## src/rtl/rv32i_fetch_unit.sv

```systemverilog
// rv32i_fetch_unit: RV32I fetch stage with PC, in-order imem requests, instruction buffer and redirect/halt handling.
module rv32i_fetch_unit #(
    parameter logic [31:0] RESET_PC   = 32'h0000_0000,
    parameter int          FIFO_DEPTH = 4,
    parameter int          MAX_OUT    = 2
) (
    input  logic        clk,
    input  logic        reset,
    input  logic        jump_enable,
    input  logic [31:0] jump_addr,
    input  logic        halt,
    input  logic        id_ready,
    output logic        imem_req_valid,
    input  logic        imem_req_ready,
    output logic [31:0] imem_addr,
    input  logic        imem_rsp_valid,
    input  logic [31:0] imem_rsp_data,
    output logic [31:0] pc_out,
    output logic [31:0] iw_out,
    output logic        if_valid,
    output logic        misaligned
);
    localparam int PW = $clog2(FIFO_DEPTH);
    localparam int CW = PW + 1;
    localparam logic [31:0] NOP = 32'h0000_0013;

    typedef enum logic {RUN, HALT} state_t;

    state_t          state_q, state_d;
    logic [31:0]     fetch_pc_q, fetch_pc_d, resp_pc_q, resp_pc_d;
    logic [31:0]     pc_q, pc_d, iw_q, iw_d;
    logic            valid_q, valid_d, mis_q, mis_d;
    logic [CW-1:0]   cnt_q, cnt_d, out_q, out_d, drop_q, drop_d;
    logic [PW-1:0]   rd_q, rd_d, wr_q, wr_d;
    logic [63:0]     mem_q [FIFO_DEPTH];
    logic [31:0]     target;
    logic            run, halting, jump, accept, rsp, push, pop;

    always_comb begin
        run            = state_q == RUN;
        halting        = !run || halt;
        jump           = run && jump_enable;
        target         = {jump_addr[31:2], 2'b00};
        // Credits cover both in-flight requests and buffered words so the buffer cannot overflow.
        imem_req_valid = run && !reset && (out_q < CW'(MAX_OUT)) && (out_q + cnt_q < CW'(FIFO_DEPTH))
                         && !jump_enable && !halt;
        imem_addr      = fetch_pc_q;
        accept         = imem_req_valid && imem_req_ready;
        rsp            = imem_rsp_valid && out_q != '0;
        push           = rsp && drop_q == '0 && !halting && !jump;
        pop            = !jump && !halting && id_ready && cnt_q != '0;
        state_d        = (run && halt) ? HALT : state_q;
        out_d          = out_q + CW'(accept) - CW'(rsp);
        fetch_pc_d     = jump ? target : accept ? fetch_pc_q + 32'd4 : fetch_pc_q;
        resp_pc_d      = jump ? target : push ? resp_pc_q + 32'd4 : resp_pc_q;
        drop_d         = jump ? out_d : (rsp && drop_q != '0) ? drop_q - CW'(1) : drop_q;
        cnt_d          = jump ? '0 : cnt_q + CW'(push) - CW'(pop);
        wr_d           = jump ? '0 : wr_q + PW'(push);
        rd_d           = jump ? '0 : rd_q + PW'(pop);
        iw_d           = (jump || halting) ? NOP : pop ? mem_q[rd_q][31:0] : id_ready ? NOP : iw_q;
        valid_d        = (jump || halting) ? 1'b0 : pop ? 1'b1 : id_ready ? 1'b0 : valid_q;
        pc_d           = pop ? mem_q[rd_q][63:32] : pc_q;
        mis_d          = jump && |jump_addr[1:0];
    end

    always_ff @(posedge clk) begin
        if (reset) begin
            state_q    <= RUN;
            fetch_pc_q <= RESET_PC;
            resp_pc_q  <= RESET_PC;
            pc_q       <= RESET_PC;
            iw_q       <= NOP;
            valid_q    <= 1'b0;
            mis_q      <= 1'b0;
            cnt_q      <= '0;
            out_q      <= '0;
            drop_q     <= '0;
            rd_q       <= '0;
            wr_q       <= '0;
        end else begin
            state_q    <= state_d;
            fetch_pc_q <= fetch_pc_d;
            resp_pc_q  <= resp_pc_d;
            pc_q       <= pc_d;
            iw_q       <= iw_d;
            valid_q    <= valid_d;
            mis_q      <= mis_d;
            cnt_q      <= cnt_d;
            out_q      <= out_d;
            drop_q     <= drop_d;
            rd_q       <= rd_d;
            wr_q       <= wr_d;
        end
    end

    always_ff @(posedge clk) begin
        if (push) mem_q[wr_q] <= {resp_pc_q, imem_rsp_data};
    end

    assign pc_out     = pc_q;
    assign iw_out     = iw_q;
    assign if_valid   = valid_q;
    assign misaligned = mis_q;
endmodule
```

## config.mk

```make
export PLATFORM = asap7
export DESIGN_NAME = rv32i_fetch_unit
export DESIGN_NICKNAME = d
export VERILOG_FILES = /design/src/rtl/rv32i_fetch_unit.sv
export SDC_FILE = /design/constraint.sdc
export NUM_CORES = 1
export LEC_CHECK = 0
export ABC_CLOCK_PERIOD_IN_PS = 260
export BUFFER_PORTS_ARGS = -buffer_cell BUFx4_ASAP7_75t_R
export CAP_MARGIN = 20
export CORE_MARGIN = 0.75
export CORE_UTILIZATION = 31
export CORNER = BC
export DETAILED_ROUTE_END_ITERATION = 16
export MAX_ROUTING_LAYER = M5
export SLEW_MARGIN = 20
export SYNTH_ARGS = -nofsm -noshare
export SYNTH_HDL_FRONTEND = slang
export SYNTH_SLANG_ARGS = --single-unit
```

## constraint.sdc

```tcl
# times in ps, capacitances in fF
create_clock -name clk -period 260 [get_ports clk]
set_input_delay 26 -clock clk [delete_from_list [all_inputs] [get_ports clk]]
set_output_delay 26 -clock clk [all_outputs]
set_load 0.5 [all_outputs]
```

[After elaboration in Yosys (flattened, before gate mapping)]
Memories as Yosys holds them, arrays and structs flattened. A register that Yosys moved wholly into a read port is not among the register bits.
Cells that the tools add are included.
Word-level totals
  register bits: 144
  latch bits: 0
  bits in writable memories: 256
  bits in read-only memories: 0
  input port bits: 71
  output and inout port bits: 99
  logic and storage cells: 76
  memories: 1
Operators by class
  add/subtract/negate cells: 10
  $mul: 0
  div/mod/pow operators: 0
  $lt $le $gt $ge: 2
  eq/ne operators: 0
  shift-type cells: 0
  multiplexer cells: 13
  bitwise logic cells: 1
  reduce and logical (&&, ||, !) cells: 35
Memories
  mem_q: depth 4, width 64, read ports 1, clocked after Yosys merged registers in 1, write ports 1, line 35  | logic [63:0] mem_q [FIFO_DEPTH];
Operators by type and width (number)
  $mux 32: 6
  $add 32x3->32 const B: 2
  $logic_and 1x1->1: 17
  $reduce_bool 3->1: 3
  $reduce_bool 2->1: 4
  $add 3x1->3: 2
  $mux 3: 2
  $reduce_or 2->1: 3
  $sub 3x1->3: 2
  $logic_not 1->1: 5
  $add 2x1->2: 2
  $mux 1: 4
  $add 3x3->3: 1
  $logic_not 3->1: 1
  $lt 3x2->1 const B: 1
  $lt 3x3->1 const B: 1
  $sub 3x1->3 const B: 1
  $logic_or 1x1->1: 2
  $mux 2: 1
  $not 1->1: 1

[Logic depth before layout (Yosys ltp)]
Gate-level depths: netlist of the first run.
  depth after elaboration: 10
  mapped depth: 12
  gate-level depth less buffers: 10

[Worst setup path before layout of the first run]
Ideal clock, no wire load.
  kind: reg-to-reg
  start point: reg out_q[1]
  end point: reg cnt_q[2]
  setup time: 15.0 ps
  data arrival time: 273.9 ps
  required time: 245.0 ps
  path slack: -29.0 ps
  cell stages (with the launch flop): 12
  path buffers: 2
  clock period less this slack: 289.0 ps
  cell sequence: DFFHQNx1 > AND2x2 > AO21x1 > OR5x1 > BUFx2 > BUFx2 > AOI21x1 > OR2x2 > FAx1 > XNOR2x2 > XNOR2x2 > AND2x2
Between the ends
  longest elaborated chain between the ends: 7
RTL lines
  start, declared: line 33  | logic [CW-1:0] cnt_q, cnt_d, out_q, out_d, drop_q, drop_d;
  start signal, assigned: line 89  | out_q <= out_d;
  $reduce_bool 3->1: line 49  | rsp = imem_rsp_valid && out_q != '0;
  $logic_and 1x1->1: line 49
  $logic_and 1x1->1 (3 in a row): line 50  | push = rsp && drop_q == '0 && !halting && !jump;
  $add 3x1->3: line 57  | cnt_d = jump ? '0 : cnt_q + CW'(push) - CW'(pop);
  $sub 3x1->3: line 57
  end signal, assigned: line 88  | cnt_q <= cnt_d;
  end, declared: line 33
Every way passes these cells.
A chain may end at the register's enable or synchronous reset.

[Worst setup path in the final report of the first run]
  start point: reg out_q[1]
  end point: mem mem_q[0][30]
Between the ends
  longest elaborated chain between the ends: 7
RTL lines
  $reduce_bool 3->1: line 49
  $logic_and 1x1->1: line 49
  $logic_and 1x1->1 (3 in a row): line 50
  $mux 1: line 97  | if (push) mem_q[wr_q] <= {resp_pc_q, imem_rsp_data};
  $mux 1 (not written as such): line 97
  end, declared: line 35
Every way passes these cells.

==> out/qor.yml, run 1 <==
status: "finished, final reports clean"
worst_pin_slew_ps: 189
yosysWarnings: 1
overflow: 0
worst-r2r-cell-count: 8
ys_seq_area_share_pct: 41.9
finalSetupViolations: 0
gr-usage-m3_pct: 14.6
cp-end-kind: "flop"
synth_area_um2: 268
path_class: "reg2reg"
routed_wl_um: 5900
startpoint_type: "flop"
drc: 0
die_width_um: 30.9
cts.clk_slew.worst_paths_ps: 14
leakage_nw: 225
period_needed_ps: 251
worstHoldPathCells: 4
p_total_mw: 5.82
firstDrtPassIters: 4
wl_per_cell_um: 2.17
grt_pass1_vias: 17700
vias: 19000
diodes: 0
syn_inst: 2118
cts_tree: "done"
viasPerCell: 7.01
clock_sinks: 386
busiest_layer: "M2"
dp_hpwl_um: 3960
ys_seq_elements: 386
cts_root_buffer: "BUFx8"
cp_max_fo: 12
drtAntennaViolNets: 0
io_buffers: 165
relSlewSlack_pct: 40.9
std_cell_rows: 108
fin_crit_sh_pct: 96.4
ys.flop_type: "DFFHQNx1"
area_growth_pct: 17.2
drive_gt1_share_pct: 45.1
finalClockSkew_ps: 9.22
grt_use_total_pct: 9.43
m2_usage_pct: 18.0
die_h_um: 30.9
setup.worst_path.start: "out_q[1]"
cts_buffer_depth: 3
clock_latency_ps: 73
cts_made_buffers: 22
rsz0062_at_grt: "no"
fmax_mhz: 3990
holdCritPathClass: "in2reg"
gp_congestion: 0.589
hold_path_startpoint: "jump_addr[31]"
cp_data_required_time_ps: 321
regToRegStartpoint: "out_q[1]"
synth_cell_types: 43
arrival_ps: 312
peakVddDrop_uv: 6780
grt_max_degree: 84
pwr_density_cell_nw_per_um2: 18500
fin_util_pct: 36.7
report.final.slew_viol_count: 0
grt_pass1_wl_um: 9150
drtIter0Drc: 427
core_um2: 857
max_cap_violations: 0
layout_commonest_cell: "DFFHQNx1"
start_util_pct: 31.3
layout_common_cells: "DFFHQNx1, NAND2x1, OA21x2, INVx1, BUFx2"
async_flop_share_pct: 0
die_area_um2: 956
hold_violations: 0
nets: 2503
syn_area_per_cell_um2: 0.127
h-tree-depth: 1
ioPinCount: 170
gr-usage-m4_pct: 1.48
-- registers in the layout, summed over array words and instances, names as in the netlist, 3 cells and up --
| signal | count |
|---|---|
| resp_pc_q | 30 |
| mem_q | 248 |
| out_q | 3 |
| imem_addr | 30 |
| drop_q | 3 |
| pc_out | 30 |
| cnt_q | 3 |
| iw_out | 32 |
-- critical path: stages (launching register included) --
cell	delay, ps
DFFHQNx2	50
NAND2x1	17
OA21x2	30
NAND3x1	20
OR3x2	42
BUFx3	27
NAND2x1	13
OA21x2	17
BUFx2	12
-- path summary, 6_finish.rpt --
check / end / slack, ps
setup / recovery: mem_q[0][30] / 9
hold / removal: resp_pc_q[31] / 7
setup reg to reg: mem_q[0][30] / 9
hold reg to reg: mem_q[2][0] / 45
-- cell usage after synthesis (7+ instances only) --
| cell | instances | area share [%] |
|---|---|---|
| AND4x1 | 7 | 0.27 |
| AO32x1 | 14 | 0.61 |
| OA211x2 | 171 | 7.4 |
| AND3x1 | 50 | 1.6 |
| NOR2x1 | 51 | 1.7 |
| DFFHQNx1 | 386 | 42 |
| AND2x2 | 57 | 1.9 |
| XOR2x2 | 7 | 0.42 |
| OA21x2 | 304 | 12 |
| INVx1 | 253 | 4.1 |
| OR4x1 | 21 | 0.80 |
| OAI21x1 | 13 | 0.57 |
| AOI21x1 | 50 | 2.2 |
| OR5x1 | 9 | 0.39 |
| NAND2x1 | 353 | 12 |
| AOI211x1 | 10 | 0.65 |
| BUFx2 | 169 | 4.6 |
| AO21x1 | 30 | 0.98 |
| OR2x2 | 25 | 0.81 |
| XNOR2x2 | 15 | 0.90 |
| OR3x1 | 77 | 2.5 |
-- per-stage QoR --
stage | hold slack, ps | std cells | setup slack (ps) | TNS, ps | cell area, um^2
2_1_floorplan | 28.6 | 2121 | -10.2 | -10.2 | 269
3_3_place_gp | 44.4 | 2467 | 8.63 | 0 | 289
3_5_place_dp | 44.6 | 2467 | 9.18 | 0 | 289
4_1_cts | 0.497 | 2712 | 4.32 | 0 | 314
5_1_grt | 2.00 | 2716 | 1.35 | 0 | 315
6_report | 6.68 | 2716 | 9.46 | 0 | 315
-- per-layer routing --
| layer | wire [um] | vias to the layer above |
|---|---|---|
| M4 | 446 | 90 |
| M7 | 0 | - |
| M5 | 111 | 0 |
| M1 | - | 7636 |
| M6 | 0 | 0 |
| M3 | 2780 | 826 |
| M2 | 2560 | 10500 |
-- cell families after synthesis --
family / synth area share [%]
compound gates: 25.4
xor+xnor: 1.38
fa+ha+maj: 0.201
buf+inv: 9.01
flops: 41.9
other cells: 0.0163
simple gates: 22.1
-- timing repair --
item                                    CTS  global route
setup buffers                             0             4
gates resized for setup                   0             1
endpoints found under the setup margin    0             8
hold endpoints to repair                193             0
hold buffers                            206             0
-- where the power goes --
part,switching [mW],internal (mW),leakage (nW),total (mW)
Clock,0.848,0.995,9.49,1.84
Sequential,0.179,2.63,56.0,2.81
Combinational,0.438,0.735,160,1.17
-- area by class of cell --
type | count | area [um^2]
Tap cell | 271 | 7.90
Multi-Input combinational cell | 1303 | 132
Fill cell | 3972 | 542
Tie cell | 4 | 0.175
Clock inverter | 5 | 1.04
Inverter | 253 | 11.1
Timing Repair Buffer | 460 | 41.0
Clock buffer | 34 | 9.00
Sequential cell | 386 | 113
(Power assumes the default switching activity.)
==> run 2: changes to the inputs <==
- MAX_ROUTING_LAYER: M5 -> unset
- SKIP_LAST_GASP: unset -> 1
==> out/qor.yml, run 2 (synthesis results as in run 1) <==
seqPwrFrac_pct: 50.1  # +1.9 points
cp-end-kind: "flop"
worst_pin_slew_ps: 178  # -10.9 ps
die_h_um: 30.9  # unchanged
report.final.slew_viol_count: 0  # unchanged
netSwitchingPower_mw: 1.40  # -4.5%
vias: 19100  # +0.39%
pwr-share-clk_pct: 29.5  # -2.2 points
whs_ps: 2.47  # -4.22 ps
cts_made_buffers: 21  # -4.5%
pwr-share-comb_pct: 20.4  # +0.3 points
core_um2: 857  # unchanged
clock_latency_ps: 70  # -3 ps
cp_data_required_time_ps: 320  # about the same
period_needed_ps: 256  # +5.74 ps
overflow: 0  # unchanged
pwr_density_cell_nw_per_um2: 18000  # -2.5%
finalClockSkew_ps: 8.18  # -1.04 ps
cts_root_buffer: "BUFx8"
area_growth_pct: 15.6
die_width_um: 30.9  # unchanged
path_cells: "NAND2x1 -> OA21x2 -> NAND3x1 -> OR3x2 -> BUFx6f -> NAND2x1 -> OA21x2 -> BUFx2"
hold_path_startpoint: "imem_rsp_data[29]"
grt_max_degree: 84  # unchanged
grt_use_total_pct: 7.28  # -2.1 points
drc: 0  # unchanged
leakage_nw: 222  # -1.3%
worstHoldPathCells: 4  # unchanged
io_buffers: 165  # unchanged
drive_gt1_share_pct: 44.2  # -0.94 points
start_util_pct: 31.3  # unchanged
die_area_um2: 956  # unchanged
status: "finished, final reports clean"
crit_family: "simple AND/OR/NAND/NOR gates"
regToRegStartpoint: "out_q[1]"
diodes: 0  # unchanged
cp_max_fo: 23  # +11
dpl_cell_area_um2: 289  # about the same
ff2ff_setup_slack_ps: 4  # -6 ps
final_cells: 2675  # -1.5%
cts_tree: "done"
grt_pass1_vias: 17600  # -0.20%
fmax_mhz: 3900  # -2.2%
cp_num_cells: 8  # unchanged
power.internal_mw: 4.20  # -3.6%
r2r-end: "mem_q[1][15]"
setup_tns_ps: 0  # unchanged
hold_violations: 0  # unchanged
firstDrtPassIters: 4  # unchanged
dp.cells: 2466  # -0.041%
max_stage_delay_ps: 51  # about the same
crit_buf_inv: 2  # unchanged
path_class: "reg2reg"
top_register: "mem_q"
fin_crit_sh_pct: 98.6  # +2.2 points
clock_sinks: 386  # unchanged
switching_share_pct: 25.0  # -0.16 points
layout_commonest_cell: "DFFHQNx1"
largest_register_ffs: 248  # unchanged
relSlewSlack_pct: 44.3  # +3.4 points
drtIter0Drc: 430  # +0.70%
h-tree-depth: 1  # unchanged
routed_wl_um: 5920  # +0.22%
finalSetupViolations: 0  # unchanged
max_cap_violations: 0  # unchanged
layout_common_cells: "DFFHQNx1, NAND2x1, OA21x2, INVx1, OA211x2"
startpoint_type: "flop"
grt_pass1_wl_um: 9220  # +0.80%
cts.clk_slew.worst_paths_ps: 18  # +4 ps
cts_buffer_depth: 3  # unchanged
rsz0062_at_grt: "no"
wl_per_cell_um: 2.21  # +1.8%
nets: 2464  # -1.6%
arrival_ps: 316  # +4 ps
std_cell_rows: 108  # unchanged
ioPinCount: 170  # unchanged
viasPerCell: 7.14  # +1.9%
dp_hpwl_um: 4010  # +1.1%
post-route-cell-area_um2: 310  # -1.4%
holdCritPathClass: "in2reg"
drtAntennaViolNets: 0  # unchanged
cp_slowest_cell: "DFFHQNx2"
worst-r2r-cell-count: 8  # unchanged
holdPathEnd: "mem_q[0][29]"
gp_congestion: 0.548  # -6.9%
peakVddDrop_uv: 9160  # +35%
-- run 2: changes by cell type in the layout (fill, tap and decap cells not counted), sizes merged --
cell	change
BUF	-39
CKINVDC	-2
-- run 2: how the worst max path moves through the flow --
stage / start / to
after floorplan: out_q[1] / cnt_q[2]
after global placement: out_q[1] / cnt_q[2]
after detailed placement: out_q[1] / cnt_q[2]
after CTS: out_q[1] / mem_q[1][15]
after global routing: out_q[1] / mem_q[1][12]
final: out_q[1] / mem_q[1][15]
-- run 2: layout make-up --
| cell class | count | area, um^2 |
|---|---|---|
| fill | 3913 | 546 |
| tap | 271 | 7.90 |
| clock inverter | 3 | 0.219 |
| multi-input combinational | 1303 | 132 |
| timing repair buffer | 422 | 38.5 |
| tie | 4 | 0.175 |
| clock buffer | 33 | 8.08 |
| sequential | 386 | 113 |
| inverter | 253 | 11.1 |
-- run 2: through the flow --
stage / worst slack, ps / total power [mW] / util, %
after global placement: 9.41 / 3.95 / 33.8
final: 3.72 / 5.60 / 36.2
after floorplan: -10.2 / 3.81 / -
after global routing: 0.0332 / 5.74 / 36.2
after CTS: 7.72 / 5.62 / 36.1
after detailed placement: 10.2 / 3.96 / 33.8
-- run 2: layer usage --
layer / vias to the layer above / wire (um) / track usage [%]
M1: 7555 / - / -
M2: 10600 / 2540 / 18.0
M3: 900 / 2820 / 14.7
M4: 99 / 466 / 1.66
M5: 0 / 99 / 0.880
M6: 0 / 0 / 0
M7: - / 0 / 0
-- run 2: worst min-delay path, stage by stage --
cell,delay [ps]
BUFx2,11
BUFx4,17
BUFx2,15
OA21x2,17
-- run 2: power groups by stage --
stage                     Clock, mW  Sequential, mW  Combinational, mW
final                          1.65            2.81               1.14
after detailed placement          0            2.89               1.08
after global routing           1.73            2.82               1.19
after CTS                      1.67            2.81               1.14
after floorplan                   0            2.87              0.945
after global placement            0            2.88               1.07
-- run 2: repair_timing --
action	4_1_cts	5_1_grt
resized for setup	0	0
endpoints found under the setup margin	0	8
setup buffers	0	11
endpoints found under the hold margin	191	2
hold buffers	160	2
==> run 3: changes to the inputs <==
--- a/config.mk
+++ b/config.mk
@@ -13,2 +13,3 @@
 export CORNER = BC
+export CTS_BUF_LIST = BUFx16f_ASAP7_75t_R
 export DETAILED_ROUTE_END_ITERATION = 16
--- a/constraint.sdc
+++ b/constraint.sdc
@@ -4,2 +4,2 @@
 set_output_delay 26 -clock clk [all_outputs]
-set_load 0.5 [all_outputs]
+set_load 1 [all_outputs]
==> out/qor.yml, run 3 (synthesis results as in run 1) <==
nets: 2398  # -2.7%
dp_hpwl_um: 4010  # unchanged
finalClockSkew_ps: 7.33  # -0.849 ps
grt_pass1_vias: 17300  # -1.8%
top_register: "mem_q"
clock_latency_ps: 60  # -11 ps
fmax_mhz: 4020  # +3.0%
cts_tree: "done"
diodes: 0  # unchanged
netSwitchingPower_mw: 1.41  # +0.46%
seqPwrFrac_pct: 50.9  # +0.8 points
grt_use_total_pct: 7.24  # -0.043 points
cp_data_required_time_ps: 310  # -10 ps
pwr-share-comb_pct: 20.3  # about the same
vias: 18700  # -2.0%
pwr-share-clk_pct: 28.8  # -0.7 points
area_growth_pct: 13.6
ioPinCount: 170  # unchanged
power.internal_mw: 4.11  # -2.1%
p_total_mw: 5.52  # -1.4%
io_buffers: 165  # unchanged
drtAntennaViolNets: 0  # unchanged
switching_share_pct: 25.5  # +0.48 points
layout_commonest_cell: "DFFHQNx1"
dp.cells: 2466  # unchanged
status: "finished, final reports clean"
overflow: 0  # unchanged
die_h_um: 30.9  # unchanged
finalSetupViolations: 0  # unchanged
layout_common_cells: "DFFHQNx1, NAND2x1, OA21x2, INVx1, OA211x2"
startpoint_type: "flop"
cts_root_buffer: "BUFx16f"
largest_register_ffs: 248  # unchanged
worst_pin_slew_ps: 176  # -1.98 ps
wl_m2_um: 2520  # -0.71%
wl_per_cell_um: 2.25  # +1.8%
drtIter0Drc: 424  # -1.4%
arrival_ps: 298  # -18 ps
clock_sinks: 386  # unchanged
drive_gt1_share_pct: 42.4  # -1.7 points
core_um2: 857  # unchanged
report.final.slew_viol_count: 0  # unchanged
leakage_nw: 217  # -2.4%
setup_tns_ps: 0  # unchanged
grt_max_degree: 84  # unchanged
path_cells: "AND2x4 -> AO21x2 -> OR5x1 -> BUFx6f -> OR5x1 -> XOR2x2 -> OA211x2"
drc: 0  # unchanged
viasPerCell: 7.18  # +0.49%
start_util_pct: 31.3  # unchanged
holdCritPathClass: "in2reg"
gp_congestion: 0.548  # unchanged
cp_slowest_cell: "DFFHQNx2"
std_cell_rows: 108  # unchanged
cts.clk_slew.worst_paths_ps: 14  # -4 ps
max_stage_delay_ps: 51  # about the same
routed_wl_um: 5880  # -0.68%
max_cap_violations: 0  # unchanged
final_cells: 2609  # -2.5%
hold_violations: 0  # unchanged
fin_util_pct: 35.6  # -0.63 points
cts_resized: 0  # unchanged
route.m4.wl_um: 480  # +3.0%
wl_m3_um: 2770  # -1.6%
pwr_density_cell_nw_per_um2: 18100  # +0.31%
whs_ps: 3.87  # +1.41 ps
period_needed_ps: 249  # -7.53 ps
cpMostUsedCell: "OR5x1"
relSlewSlack_pct: 44.9  # +0.62 points
die_area_um2: 956  # unchanged
cp_max_fo: 20  # -13%
cp-end-kind: "flop"
firstDrtPassIters: 4  # unchanged
peakVddDrop_uv: 9600  # +4.7%
h-tree-depth: 1  # unchanged
die_width_um: 30.9  # unchanged
fin_crit_sh_pct: 95.7  # -2.9 points
rsz0062_at_grt: "no"
grt_pass1_wl_um: 9140  # -0.85%
path_class: "reg2reg"
cts_buffer_depth: 3  # unchanged
cts_made_buffers: 21  # unchanged
==> run 3: per-stage QoR <==
| step | cell area (um^2) | setup WS, ps |
|---|---|---|
| finish | 305 | 11.2 |
| global route | 305 | 6.48 |
| global placement | 289 | 9.41 |
| detailed placement | 289 | 10.2 |
| CTS | 305 | 11.4 |
| floorplan | 269 | -10.2 |
==> run 3: metal layers <==
layer / vias to the layer above / part of all wire (%) / GRT usage (%)
M1: 7423 / - / -
M7: - / 0 / 0
M2: 10300 / 43 / 18.0
M5: 2 / 1.8 / 0.896
M3: 865 / 47 / 14.5
M6: 0 / 0.034 / 0
M4: 92 / 8.2 / 1.67
==> run 3: final cells by class <==
| class | count | area (um^2) |
|---|---|---|
| clock inverters | 14 | 0.802 |
| flip-flops and latches | 386 | 113 |
| inverters | 253 | 11.1 |
| fillers | 3885 | 552 |
| clock buffers | 22 | 7.06 |
| multi-input cells | 1303 | 132 |
| tie cells | 4 | 0.175 |
| repair buffers | 356 | 33.5 |
| well taps | 271 | 7.90 |
==> run 3: worst max-delay path: cells and delay by family (launching register included) <==
kind	cells	cell delay [ps]
and+or+nand+nor	3	97
DFF	1	51
AOI/OAI and AO/OA	2	38
xor gates and xnor gates	1	25
buffers and inverters	1	22
==> run 3: repair_timing <==
action / in CTS / in global routing
hold buffers: 107 / 0
setup buffers: 0 / 0
endpoints found under the hold margin: 180 / 0
==> run 3: power groups by stage <==
stage | combinational, mW | sequential [mW] | clock [mW]
finish | 1.12 | 2.81 | 1.59
global route | 1.17 | 2.82 | 1.67
CTS | 1.12 | 2.81 | 1.61
detailed placement | 1.08 | 2.89 | 0
global placement | 1.07 | 2.88 | 0
floorplan | 0.947 | 2.87 | 0
==> run 3: worst paths after layout <==
path | from | to | slack [ps] | cells after the start
worst max register to register | out_q[1] | resp_pc_q[17] | 11 | 7
worst max-delay path | out_q[1] | resp_pc_q[17] | 11 | 7
worst min register to register | mem_q[2][4] | mem_q[2][4] | 45 | 2
worst min-delay path | imem_rsp_data[31] | mem_q[2][31] | 4 | 3
